==> src/rtl/hazard_ctrl.sv <==
// Hazard scheduler for the five-stage pipeline: load-use stalls, jump flushes and EX forwarding.
// Optional saturating stall/flush statistics are built only when HAZARD_PERF_CNT_EN is defined.
module hazard_ctrl #(
    parameter int LOAD_STALL_CYCLES = 1,
    parameter int FLUSH_CYCLES      = 1,
    parameter int CNT_W             = 16
) (
    input  logic             clk,
    input  logic             rst_n,
    input  logic [4:0]       rsID,
    input  logic [4:0]       rtID,
    input  logic             useRtID,
    input  logic [4:0]       rstoEX,
    input  logic [4:0]       rttoEX,
    input  logic [4:0]       rwtoEX,
    input  logic             RegWrtoEX,
    input  logic             MentoRegtoEX,
    input  logic [4:0]       rwtoMe,
    input  logic             RegWrtoMe,
    input  logic             MentoRegtoMe,
    input  logic [4:0]       rwtoWr,
    input  logic             RegWrtoWr,
    input  logic             jumpReq,
    output logic             pcWrite,
    output logic             ifidWrite,
    output logic             loadad,
    output logic             jumpSuccess,
    output logic [1:0]       fwdA,
    output logic [1:0]       fwdB,
    output logic [CNT_W-1:0] stallCnt,
    output logic [CNT_W-1:0] flushCnt
);

    typedef enum logic [1:0] {RUN, LDSTALL, FLUSH} state_t;

    localparam logic [2:0] LS_RELOAD = 3'(LOAD_STALL_CYCLES - 1);
    localparam logic [2:0] FL_RELOAD = 3'(FLUSH_CYCLES - 1);

    state_t     state, stateNext;
    logic [2:0] cnt, cntNext;
    logic       luHaz;

    function automatic logic [1:0] fwdSel(input logic [4:0] src);
        if (RegWrtoMe && !MentoRegtoMe && rwtoMe != 5'd0 && rwtoMe == src)
            return 2'b01;
        else if (RegWrtoWr && rwtoWr != 5'd0 && rwtoWr == src)
            return 2'b10;
        else
            return 2'b00;
    endfunction

    always_comb begin
        luHaz = MentoRegtoEX && RegWrtoEX && (rwtoEX != 5'd0) &&
                ((rwtoEX == rsID) || (useRtID && rwtoEX == rtID));
    end

    always_ff @(posedge clk or negedge rst_n) begin
        if (!rst_n) begin
            state <= RUN;
            cnt   <= 3'd0;
        end else begin
            state <= stateNext;
            cnt   <= cntNext;
        end
    end

    // cnt holds the number of stall/flush cycles still owed after the current one
    always_comb begin
        stateNext   = state;
        cntNext     = cnt;
        pcWrite     = 1'b0;
        ifidWrite   = 1'b0;
        loadad      = 1'b0;
        jumpSuccess = 1'b0;
        if (!rst_n) begin
            jumpSuccess = 1'b1;
            stateNext   = RUN;
            cntNext     = 3'd0;
        end else if (jumpReq) begin
            jumpSuccess = 1'b1;
            pcWrite     = 1'b1;
            ifidWrite   = 1'b1;
            stateNext   = (FL_RELOAD == 3'd0) ? RUN : FLUSH;
            cntNext     = FL_RELOAD;
        end else begin
            case (state)
                RUN: begin
                    if (luHaz) begin
                        loadad    = 1'b1;
                        stateNext = (LS_RELOAD == 3'd0) ? RUN : LDSTALL;
                        cntNext   = LS_RELOAD;
                    end else begin
                        pcWrite   = 1'b1;
                        ifidWrite = 1'b1;
                    end
                end
                LDSTALL: begin
                    loadad  = 1'b1;
                    cntNext = cnt - 3'd1;
                    if (cnt <= 3'd1) stateNext = RUN;
                end
                FLUSH: begin
                    jumpSuccess = 1'b1;
                    pcWrite     = 1'b1;
                    ifidWrite   = 1'b1;
                    cntNext     = cnt - 3'd1;
                    if (cnt <= 3'd1) stateNext = RUN;
                end
                default: begin
                    stateNext = RUN;
                    cntNext   = 3'd0;
                end
            endcase
        end
    end

    always_comb begin
        fwdA = 2'b00;
        fwdB = 2'b00;
        if (rst_n) begin
            fwdA = fwdSel(rstoEX);
            fwdB = fwdSel(rttoEX);
        end
    end

`ifdef HAZARD_PERF_CNT_EN
    logic [CNT_W-1:0] stallQ, flushQ;

    function automatic logic [CNT_W-1:0] satInc(input logic [CNT_W-1:0] v);
        return (&v) ? v : v + 1'b1;
    endfunction

    always_ff @(posedge clk or negedge rst_n) begin
        if (!rst_n) begin
            stallQ <= '0;
            flushQ <= '0;
        end else begin
            if (loadad)  stallQ <= satInc(stallQ);
            if (jumpReq) flushQ <= satInc(flushQ);
        end
    end

    assign stallCnt = stallQ;
    assign flushCnt = flushQ;
`else
    assign stallCnt = '0;
    assign flushCnt = '0;
`endif

endmodule

==> config.mk <==
export PLATFORM = asap7
export DESIGN_NAME = hazard_ctrl
export DESIGN_NICKNAME = d
export VERILOG_FILES = /design/src/rtl/hazard_ctrl.sv
export SDC_FILE = /design/constraint.sdc
export NUM_CORES = 1
export LEC_CHECK = 0
export ABC_AREA = 1
export BUFFER_PORTS_ARGS = -buffer_cell BUFx4_ASAP7_75t_R
export CAP_MARGIN = 20
export CORE_MARGIN = 3
export CORE_UTILIZATION = 28
export CORNER = WC
export DETAILED_ROUTE_END_ITERATION = 16
export PLACE_DENSITY_LB_ADDON = 0.1
export REMOVE_ABC_BUFFERS = 1
export SLEW_MARGIN = 5
export SYNTH_ARGS = -nofsm -noshare
export SYNTH_HDL_FRONTEND = slang
export SYNTH_SLANG_ARGS = --single-unit
export TNS_END_PERCENT = 100
==> constraint.sdc <==
# times in ps, capacitances in fF
create_clock -name clk -period 140 [get_ports clk]
set_input_delay 7 -clock clk [delete_from_list [all_inputs] [get_ports clk]]
set_output_delay 7 -clock clk [all_outputs]
set_load 1 [all_outputs]
Yosys cells after proc, flatten, opt, wreduce, memory -nomap -nowiden
Cells that the tools add are included.
W data, S select, Z words.
{"block": "totals", "n_memories": 0, "rom_bits": 0, "out_inout_bits": 40, "elab_cells": 59, "register_bits": 5, "latch_bits": 0, "mem_bits_rw": 0, "in_bits": 44}
{"block": "classes", "n_lt_le_gt_ge": 1, "eq_ne": 10, "n_bitwise": 0, "multipliers": 0, "add_sub_neg": 1, "mux": 26, "n_shift": 0, "reduce_logical": 19, "n_div": 0}
{"op": "$eq A5 B5 Y1", "count": 6}
{"op": "$mux W2", "count": 10}
{"op": "$reduce_bool A5 Y1", "count": 3}
{"op": "$logic_and A1 B1 Y1", "count": 11}
{"op": "$mux W1", "count": 9}
{"op": "$mux W3", "count": 3}
{"op": "$pmux W3 S2", "count": 1}
{"op": "$ne A4 B2 Y1 const B", "count": 1}
{"op": "$ne A4 B4 Y1 const B", "count": 1}
{"op": "$pmux W1 S2", "count": 2}
{"op": "$pmux W2 S2", "count": 1}
{"op": "$le A3 B1 Y1 const B", "count": 1}
{"op": "$sub A3 B1 Y3 const B", "count": 1}
{"op": "$eq A2 B1 Y1 const B", "count": 1}
{"op": "$eq A2 B2 Y1 const B", "count": 1}
{"op": "$logic_not A2 Y1", "count": 1}
{"op": "$reduce_and A2 Y1", "count": 1}
{"op": "$reduce_or A2 Y1", "count": 1}
{"op": "$logic_not A1 Y1", "count": 1}
{"op": "$logic_or A1 B1 Y1", "count": 1}

Logic depth before layout (Yosys ltp)
Gate-level depths: netlist of the first run.
{"block": "logic_depth", "depth_word": 8, "mapped_depth": 7, "depth_no_buf": 6}

Worst setup path before layout of the first run
Ideal clock, no wire load.
{"block": "synth_path", "path_kind": "input -> output", "startpoint": "input rwtoEX[1]", "endpoint": "output pcWrite", "path_buffers": 1, "slack_ps": -37.7, "arrival_time_ps": 170.7, "cell_stages": 7, "cell_sequence": "XNOR2x1 NAND2x1 INVx1 NAND2x1 NAND2x1 AOI21x1 BUFx2"}
{"block": "synth_via", "elab_chain_len": 8, "word_cells_on_any_way": 11, "cone_classes": "2 x eq/ne; 4 x mux; 5 x reduce/logical"}
{"item": "start: declaration", "line_no": "15", "text": "input logic [4:0] rwtoEX,"}
{"item": "$eq A5 B5 Y1", "line_no": "54", "text": "((rwtoEX == rsID) || (useRtID && rwtoEX == rtID));"}
{"item": "$logic_and A1 B1 Y1", "line_no": "54"}
{"item": "$logic_or A1 B1 Y1", "line_no": "54"}
{"item": "$logic_and A1 B1 Y1 *", "line_no": "53", "text": "luHaz = MentoRegtoEX && RegWrtoEX && (rwtoEX != 5'd0) &&"}
{"item": "$mux W1 *"}
{"item": "$pmux W1 S2 *"}
{"item": "$mux W1 * (2 in a row)"}
{"item": "end: declaration", "line_no": "24", "text": "output logic pcWrite,"}
Mark *: on every way between the ends. The rest lies on a longest branch, timed or not.

Final worst setup path of the first run
{"block": "layout_path", "startpoint": "input rwtoEX[3]", "endpoint": "output loadad"}
{"block": "layout_via", "elab_chain_len": 8, "word_cells_on_any_way": 11, "cone_classes": "2 x eq/ne; 4 x mux; 5 x reduce/logical"}
{"item": "$eq A5 B5 Y1", "line_no": "54"}
{"item": "$logic_and A1 B1 Y1", "line_no": "54"}
{"item": "$logic_or A1 B1 Y1", "line_no": "54"}
{"item": "$logic_and A1 B1 Y1 *", "line_no": "53"}
{"item": "$mux W1 *", "line_no": "88", "text": "if (luHaz) begin"}
{"item": "$pmux W1 S2 *", "line_no": "86", "text": "case (state)"}
{"item": "$mux W1 *", "line_no": "79", "text": "end else if (jumpReq) begin"}
{"item": "$mux W1 *", "line_no": "75", "text": "if (!rst_n) begin"}
{"item": "end: declaration", "line_no": "26", "text": "output logic loadad,"}
Marks and branches as above.

==> results.md, run 1 <==
- Syn. warnings: 1
- IO buf count: 51
- DP HPWL: 461 um
- Drt wl/cell: 2.08 um
- Register area: 0 um2
- Detail Route M4 WL: 117 um
- Sequential cell count: 0
- WL final: 474 um
- Pre-antenna DRT Iters: 2
- Area delta synth->final: 65.7%
- Critical path class: primary input to output port
- Worst EP required: 133 ps
- Fmax: 4630 MHz
- Gr usage total: 3.33%
- XOR/XNOR Fraction of Synth Area: 34.6%
- First-pass GRT wire length: 663 um
- Pin count of the biggest net entering global routing: 6
- Placed Area: 19.0 um2
- Max-cap violations: 0
- CP arrival: 209 ps
- Setup crit end kind: output port
- Yosys top cell area share: 18.6%
- Compound-cell area share of the yosys netlist: 9.22%
- Largest family of logic cells by synthesized area: XOR/XNOR gates
- Crit start category: primary input
- CTS hold repair buffers: 0
- Adder-cell share of the synthesized area: 0%
- Final Instance Area: 21.5 um2
- Vias: 1011
- Fill cell count: 251
- Synth Instances: 123
- Vias/cell: 4.43
- Min-Delay Path Class: primary input to output port
- Simple-gate share of the synthesized area: 33.2%
- Final period util: 154%
- Failing checks: negative setup slack
- Die ar.: 164 um2
- Worst Path Max Fanout: 4
- LEAKAGE: 264 nW
- Setup TNS: -488 ps
- VDD IR-drop max: 0.000726 V
- Clock buf count: 0
- Final nets: 226
- Total power: 0.114 mW
- Pins Over Slew Limit: 0
- Distinct cell type count after synthesis: 21
- Initial core utilization: 29.6%
- Ant diodes: 0
- Final WS setup: -75.9 ps
- Sequential share of the synthesized area: 0%
- Vias in the first global route: 1141
- Post-route ant nets: 0
- Outcome: finished, violations left
- Synth area leaders: BUFx2 (19%), XNOR2x2 (17%), XNOR2x1 (12%), NAND2x1 (7.4%), NAND3x1 (6.2%)
- Row count: 24
- DRT M2 WL: 143 um
- Drc violations: 0
- Endpoints failing hold: 0
- Die X: 12.8 um
- Cell taking the most area after synthesis: BUFx2
- First DRT Iteration DRCs: 2
- Final Util: 49.1%
- Share of layout cells above drive strength 1: 51.7%
- GP Congestion: 0.486
- Slew @ Worst Pin: 49.4 ps
- RSZ-0062 raised after global routing: yes
- Grt total ovfl: 0
- Die height: 12.8 um
- DR WL M3: 122 um
- Max layer used: M5
- Area of the multi-input gates: 9.99 um2
- Area of the mapped netlist: 13.0 um2
- Final setup violation count: 7
- Power Dens Cells: 5300 nW/um2
- Core area: 43.7 um2
- Top-Level Pins: 84
- Crit path time final: 216 ps
- Syn avg cell area: 0.105 um2
- Max-slew headroom: 84.6%
==> worst max-delay path: stages <==
cell and delay [ps]:
BUFx12f 22, BUFx6f 24, XNOR2x1 29, NAND2x1 24, NOR3x1 28, OAI21x1 24, NOR2x1 19, BUFx4f 30
==> metrics by stage <==
stage	cells	setup slack [ps]	hold slack [ps]
after floorplan	121	-17.1	24.0
after global placement	226	-103	125
after detailed placement	226	-103	125
after CTS	228	-79.7	122
after global routing	228	-82.7	124
final	228	-75.9	121
==> Yosys cell counts <==
cell type	instances
XOR2x1	2
XNOR2x2	14
OA21x2	4
XNOR2x1	9
NOR3x1	4
NAND2x1	11
NAND3x1	5
AND2x2	3
OAI21x1	2
AOI21x1	1
TIELOx1	1
AOI22x1	3
OR3x1	3
BUFx2	33
XOR2x2	2
NOR2x1	7
AND3x1	3
OR2x4	1
INVx1	12
NAND2x2	2
OR2x2	1
==> cells by family after synthesis <==
kind of cell	count (synthesis)
and+or+nand+nor	40
AOI/OAI and AO/OA	10
other	1
xor gates and xnor gates	27
buffers and inverters	45
==> final timing paths <==
path | endpoint | slack [ps] | depth (start not counted) | startpoint
setup / recovery | loadad | -76 | 8 | rwtoEX[3]
hold / removal | jumpSuccess | 121 | 4 | rst_n
==> layer usage <==
layer  track usage, %  up-vias
M1                  -      413
M2               5.68      460
M3               3.86       91
M4               3.96       47
M5               3.71        0
M6                  0        0
M7                  0        -
==> placed cells by master (no fill, tap or decap), types with 7 or more instances in the layout <==
cell	n
NOR2x1	7
XNOR2x2	14
XNOR2x1	9
BUFx4	11
TIELOx1	32
BUFx6f	12
NAND2x1	11
BUFx12f	8
BUFx4f	22
==> power breakdown <==
part | internal (mW) | switching, mW | leakage [nW]
sequential | 0 | 0 | 0
clock | 0 | 0 | 0
combinational | 0.0684 | 0.0451 | 264
total | 0.0684 | 0.0451 | 264
==> cell type report <==
type / count / area share, %
repair buffers: 59 / 37.4
tie cells: 32 / 6.52
inverters: 12 / 3.05
multi-input cells: 77 / 46.5
well taps: 48 / 6.52
==> what timing repair did <==
item / CTS / global route
pin swaps: 47 / 26
setup buffers: 2 / 0
setup endpoints to repair: 8 / 7
gates resized for setup: 69 / 12
Power figures use the tool's default switching activity.
==> run 2: changes to the inputs <==
Settings changed: ABC_AREA 1 to default, RECOVER_POWER from default to 25.
==> run 2 against run 1 <==
- the flow still finishes with violations (negative setup slack)
- hold slack got worse by 11 ps
- die area fell by 12%
- final cell count fell by 13%
- sequential share of layout area did not move
- routed wire length fell by 4.0%
- cell area fell by 14%
- synthesized area fell by 23%
- setup slack got worse by 32 ps
- largest cell class is now buffers
- largest power group unchanged
==> results.md, run 2 <==
- Grt total ovfl: 0 (unchanged)
- Critical Path Slowest Stage Cell: OR5x1
- Setup crit end kind: output port
- VDD IR-drop max: 0.00110 V (+51%)
- DP HPWL: 431 um (-6.5%)
- Share of layout cells above drive strength 1: 68.6% (+17 points)
- Combinational share of power: 100.0% (about the same)
- Drc violations: 0 (unchanged)
- Sequential share of the synthesized area: 0% (unchanged)
- Sequential share of power: 0% (unchanged)
- Clock group share of total power: 0% (unchanged)
- Crit-path cells: BUFx12f -> OR5x1 -> AND3x2 -> AND4x2 -> INVx1 -> AND3x2 -> BUFx6f
- Area of the mapped netlist: 10.0 um2 (-23%)
- Pint: 0.0648 mW (-5.3%)
- Syn avg cell area: 0.106 um2 (+0.20%)
- Crit start category: primary input
- CP max stage delay: 72 ps (+42 ps)
- Final setup violation count: 7 (unchanged)
- First-pass GRT wire length: 643 um (-3.0%)
- DRT M2 WL: 117 um (-18%)
- Max-cap violations: 0 (unchanged)
- Distinct cell type count after synthesis: 18 (-14%)
- Cell family with most CP delay: simple AND/OR/NAND/NOR gates
- Final nets: 202 (-11%)
- Count leader, synth: BUFx2
- CP arrival: 240 ps (+32 ps)
- Vias in the first global route: 1070 (-6.2%)
- NetSw: 0.0297 mW (-34%)
- Synth Instances: 95 (-23%)
- Most frequent cells in the layout: TIELOx1 (32), XNOR2x2 (27), BUFx4 (18), BUFx4f (16), BUFx6f (14)
- Min-Delay Path Class: primary input to output port
- Die ar.: 144 um2 (-12%)
- Post-Layout Cell Count: 198 (-13%)
- Switching share of total power: 31.4% (-8.3 points)
- IO buf count: 51 (unchanged)
- Max-slew headroom: 89.5% (+4.9 points)
- Placed insts: 198 (-12%)
- Worst Path Max Fanout: 3 (-1)
- First DRT Iteration DRCs: 7 (+5)
- Synth area leaders: XNOR2x2 (43%), BUFx2 (24%), AND5x1 (3.5%), OR5x1 (3.5%), AND4x1 (3.1%)
- Pin count of the biggest net entering global routing: 6 (unchanged)
- Endpoints failing hold: 0 (unchanged)
- LEAKAGE: 243 nW (-8.1%)
- Gr usage total: 3.61% (+0.28 points)
- Crit path time final: 247 ps (+31.6 ps)
- Top-Level Pins: 84 (unchanged)
- Vias/cell: 4.82 (+8.7%)
- Worst slack, placed: -136 ps (-32.2 ps)
- Critical path class: primary input to output port
- Crit path top cell by count: AND3x2
- Drt wl/cell: 2.30 um (+11%)
- Pins Over Slew Limit: 0 (unchanged)
- Vias: 954 (-5.6%)
- Pre-antenna DRT Iters: 4 (+2)
- WP buf/inv: 3 (unchanged)
- RSZ-0062 raised after global routing: yes
- Register area: 0 um2 (unchanged)
- Failing checks: negative setup slack
- Ant diodes: 0 (unchanged)
- Die height: 12.0 um (-6.4%)
- Final WS setup: -107 ps (-31.6 ps)
- WL final: 455 um (-4.0%)
- Core area: 33.7 um2 (-23%)
- Fill cell count: 195 (-22%)
- Initial core utilization: 29.8% (+0.15 points)
- Row count: 21 (-13%)
- Area delta synth->final: 85.0%
- Slew @ Worst Pin: 33.6 ps (-15.8 ps)
- Clock buf count: 0 (unchanged)
- Detail Route M4 WL: 97 um (-17%)
- DR WL M3: 144 um (+18%)
- Post-route ant nets: 0 (unchanged)
- Outcome: finished, violations left
- GP Congestion: 0.496 (+2.1%)
- Worst EP required: 133 ps (about the same)
- Final period util: 177% (+23 points)
- Sequential cell count: 0 (unchanged)
- Fin Hold WS: 110 ps (-11.1 ps)
- Die X: 12.0 um (-6.4%)
- Cell taking the most area after synthesis: XNOR2x2
- Yosys top cell area share: 43.2% (+25 points)
- Most frequent cells after synthesis: BUFx2 (33), XNOR2x2 (27), INVx1 (7)
- Power Dens Cells: 5110 nW/um2 (-3.6%)
- Fmax: 4040 MHz (-13%)
- Commonest non-fill, non-tap cell in the layout: TIELOx1
- Syn. warnings: 1 (unchanged)
run 2: changes by cell type in the layout (fill, tap and decap cells not counted), sizes merged, moves of 3 or more:
| cell | previous run | this run |
|---|---|---|
| AND5 | 0 | 3 |
| NOR2 | 7 | 0 |
| OA21 | 4 | 1 |
| AND4 | 0 | 5 |
| XOR2 | 4 | 0 |
| INV | 12 | 7 |
| NOR3 | 4 | 0 |
| OR5 | 0 | 3 |
| NAND3 | 5 | 0 |
| BUF | 59 | 64 |
| XNOR2 | 23 | 27 |
| OR3 | 3 | 0 |
| NAND2 | 13 | 2 |
run 2: worst paths after layout:
check / startpoint / end / slack (ps) / cells past startpoint
max: rwtoMe[1] / fwdB[1] / -107 / 7
min: rst_n / jumpSuccess / 110 / 4
run 2: cells by family (layout without fill, tap and decap cells):
group	Yosys count	in the layout	synth area share, %
compound gates	5	5	6.54
xor+xnor	27	27	43.2
simple gates	21	21	21.4
buf+inv	41	71	28.5
other cells	1	32	0.436
run 2: power by group through the flow:
stage | Clock, mW | Combinational [mW] | Sequential [mW]
finish | 0 | 0.0948 | 0
floorplan | 0 | 0.0391 | 0
detailed placement | 0 | 0.0806 | 0
global placement | 0 | 0.0802 | 0
global route | 0 | 0.0999 | 0
CTS | 0 | 0.0925 | 0
run 2: area by class of cell:
class | count | area, um2 | area share [%]
inverter | 7 | 0.379 | 2.04
multi-input combinational | 53 | 7.48 | 40.3
tap | 42 | 1.22 | 6.60
tie | 32 | 1.40 | 7.54
timing repair buffer | 64 | 8.08 | 43.5
run 2: repair_timing:
item / CTS / global route
hold buffers: 0 / 0
setup buffers: 0 / 0
pin swaps: 26 / 6
gates resized for setup: 67 / 4
endpoints found under the setup margin: 8 / 8
run 2: routing by layer:
metal / GRT usage [%] / share of wire (%) / up-vias
M1: - / - / 376
M2: 5.11 / 26 / 440
M3: 5.19 / 32 / 93
M4: 4.05 / 21 / 45
M5: 4.20 / 21 / 0
M6: 0 / 0 / 0
M7: 0 / 0 / -
run 2: stage by stage:
step	instance area, um2	power (mW)	setup TNS, ps	util [%]
finish	18.6	0.0948	-644	55.1
global route	18.6	0.0999	-689	55.1
CTS	18.4	0.0925	-647	54.6
detailed placement	16.2	0.0806	-871	48.2
global placement	16.2	0.0802	-870	48.2
floorplan	8.84	0.0391	-264	-
==> run 3: changes to the inputs <==
Clock period 140 ps to 240 ps, I/O delays scaled along.
==> run 3 against run 2 <==
- the run still ends with negative setup slack unresolved
- setup slack better by 91 ps
- combinational power shrank 44%
- power decreased by 44%
- sequential share of layout area unchanged
- critical path depth is the same
- non-clock buffer count fell by 1
- routed wire length decreased by 2.2%
- final cell count shrank 0.51%
- clock-buffer cell count stayed put
- utilization down 1.6 points
- via count shrank 2.7%
- largest power group unchanged
==> results.md, run 3 (same netlist as run 2, synthesis figures left out) <==
- First-pass GRT wire length: 619 um (-3.7%)
- Final WS setup: -16.8 ps (+90.7 ps)
- Sequential cell count: 0 (unchanged)
- DR WL M3: 126 um (-13%)
- Pre-antenna DRT Iters: 4 (unchanged)
- Register area: 0 um2 (unchanged)
- Crit path top cell by count: AND3x2
- Failing checks: negative setup slack
- Worst EP required: 228 ps (+95 ps)
- Cell family with most CP delay: simple AND/OR/NAND/NOR gates
- Top-Level Pins: 84 (unchanged)
- Die X: 12.0 um (unchanged)
- LEAKAGE: 230 nW (-5.5%)
- Outcome: finished, violations left
- Most frequent cells in the layout: TIELOx1 (32), XNOR2x2 (27), BUFx4 (21), BUFx4f (16), BUFx6f (12)
- Worst Hold Launch: jumpReq
- Final period util: 107%
- Power Dens Cells: 2950 nW/um2 (-42%)
- Share of layout cells above drive strength 1: 67.7% (-0.85 points)
- Commonest non-fill, non-tap cell in the layout: TIELOx1
- CP arrival: 245 ps (+4 ps)
- Max-slew headroom: 89.5% (about the same)
- Final nets: 201 (-0.50%)
- DP HPWL: 432 um (+0.12%)
- RSZ-0062 raised after global routing: yes
- WP buf/inv: 3 (unchanged)
- Pin count of the biggest net entering global routing: 6 (unchanged)
- Vias/cell: 4.71 (-2.2%)
- Area delta synth->final: 79.5%
- WL final: 445 um (-2.2%)
- Ant diodes: 0 (unchanged)
- Post-route ant nets: 0 (unchanged)
- CTS hold repair buffers: 0 (unchanged)
- Hold Path End: jumpSuccess
- Drc violations: 0 (unchanged)
- Vias in the first global route: 1029 (-3.8%)
- Setup crit end kind: output port
- Crit start category: primary input
- First DRT Iteration DRCs: 5 (-2)
- Initial core utilization: 29.8% (unchanged)
- Worst hold path cell count: 4 (unchanged)
- IO buf count: 51 (unchanged)
- VDD IR-drop max: 0.000653 V (-40%)
- Pins Over Slew Limit: 0 (unchanged)
- Fmax: 3890 MHz
- Drt wl/cell: 2.26 um (-1.7%)
- Die ar.: 144 um2 (unchanged)
- Die height: 12.0 um (unchanged)
- Final setup violation count: 5 (-2)
- Critical path class: primary input to output port
- Final Util: 53.5% (-1.6 points)
- Worst Path Max Fanout: 3 (unchanged)
- Min-Delay Path Class: primary input to output port
- Setup TNS: -37.8 ps (+606 ps)
- Post-CTS Setup Bufs: 0 (unchanged)
- Gr usage total: 3.49% (-0.13 points)
- Max-cap violations: 0 (unchanged)
- Endpoints failing hold: 0 (unchanged)
- Crit path time final: 257 ps
- Grt total ovfl: 0 (unchanged)
- Total power: 0.0531 mW (-44%)
- Vias: 928 (-2.7%)
- GP Congestion: 0.495 (-0.16%)
- Critical Path Slowest Stage Cell: OR5x1
- Area of the multi-input gates: 7.48 um2 (unchanged)
- CP max stage delay: 71 ps (about the same)
- Fill cell count: 204 (+4.6%)
- Core area: 33.7 um2 (unchanged)
- Clock buf count: 0 (unchanged)
- Detail Route M4 WL: 103 um (+6.2%)
- Slew @ Worst Pin: 33.6 ps (+0.0679 ps)
- DRT M2 WL: 112 um (-4.3%)
- Crit-path cells: BUFx12f -> OR5x1 -> AND3x2 -> AND4x2 -> INVx1 -> AND3x2 -> BUFx6f
- Row count: 21 (unchanged)
[run 3: cell count changes in the layout (fill, tap and decap cells not counted)]
cell and delta:
BUFx4 +3, BUFx12f -2, BUFx6f -2, BUFx2 +1
BUFx3 -1, INVx1 +1, INVx3 -1
[run 3: metal layers]
metal  vias up  track usage, %
M2         414            4.90
M7           -               0
M5           2            4.50
M1         374               -
M6           0               0
M3          89            4.39
M4          49            4.32
[run 3: what timing repair did]
action / 4_1_cts / 5_1_grt
gates resized for setup: 54 / 3
pin swaps: 23 / 10
hold endpoints to repair: 0 / 0
endpoints found under the setup margin: 7 / 7
[run 3: where the power goes]
part	total [mW]	switching [mW]	leakage, nW	internal (mW)
Combinational	0.0531	0.0169	230	0.0360
Clock	0	0	0	0
Sequential	0	0	0	0
[run 3: worst max-delay path by stage]
stage / from / endpoint / slack (ps) / depth (start not counted)
CTS: rwtoMe[3] / fwdB[1] / -19 / 7
global placement: rwtoMe[1] / fwdB[1] / -44 / 7
finish: rwtoMe[3] / fwdB[1] / -17 / 7
global route: rwtoMe[3] / fwdB[1] / -24 / 7
floorplan: rwtoMe[1] / fwdB[1] / 36 / 5
detailed placement: rwtoMe[1] / fwdB[1] / -47 / 7
[run 3: per-stage QoR]
| step | hold slack [ps] | cell area [um2] | setup WS [ps] | instances |
|---|---|---|---|---|
| after floorplan | 34.0 | 8.84 | 35.6 | 92 |
| after global placement | 110 | 16.2 | -44.5 | 197 |
| after detailed placement | 110 | 16.2 | -46.6 | 197 |
| after CTS | 110 | 17.8 | -18.7 | 197 |
| after global routing | 112 | 18.0 | -23.7 | 197 |
| final | 109 | 18.0 | -16.8 | 197 |
[run 3: layout make-up]
class | instances | area share, %
tie cells | 32 | 7.77
inverters | 7 | 1.94
well taps | 42 | 6.80
multi-input cells | 53 | 41.5
repair buffers | 63 | 41.9
[run 3: tightest hold or removal path, cell delays in order]
cell	delay [ps]
BUFx4	27
INVx1	12
NAND2x1	13
BUFx4	33
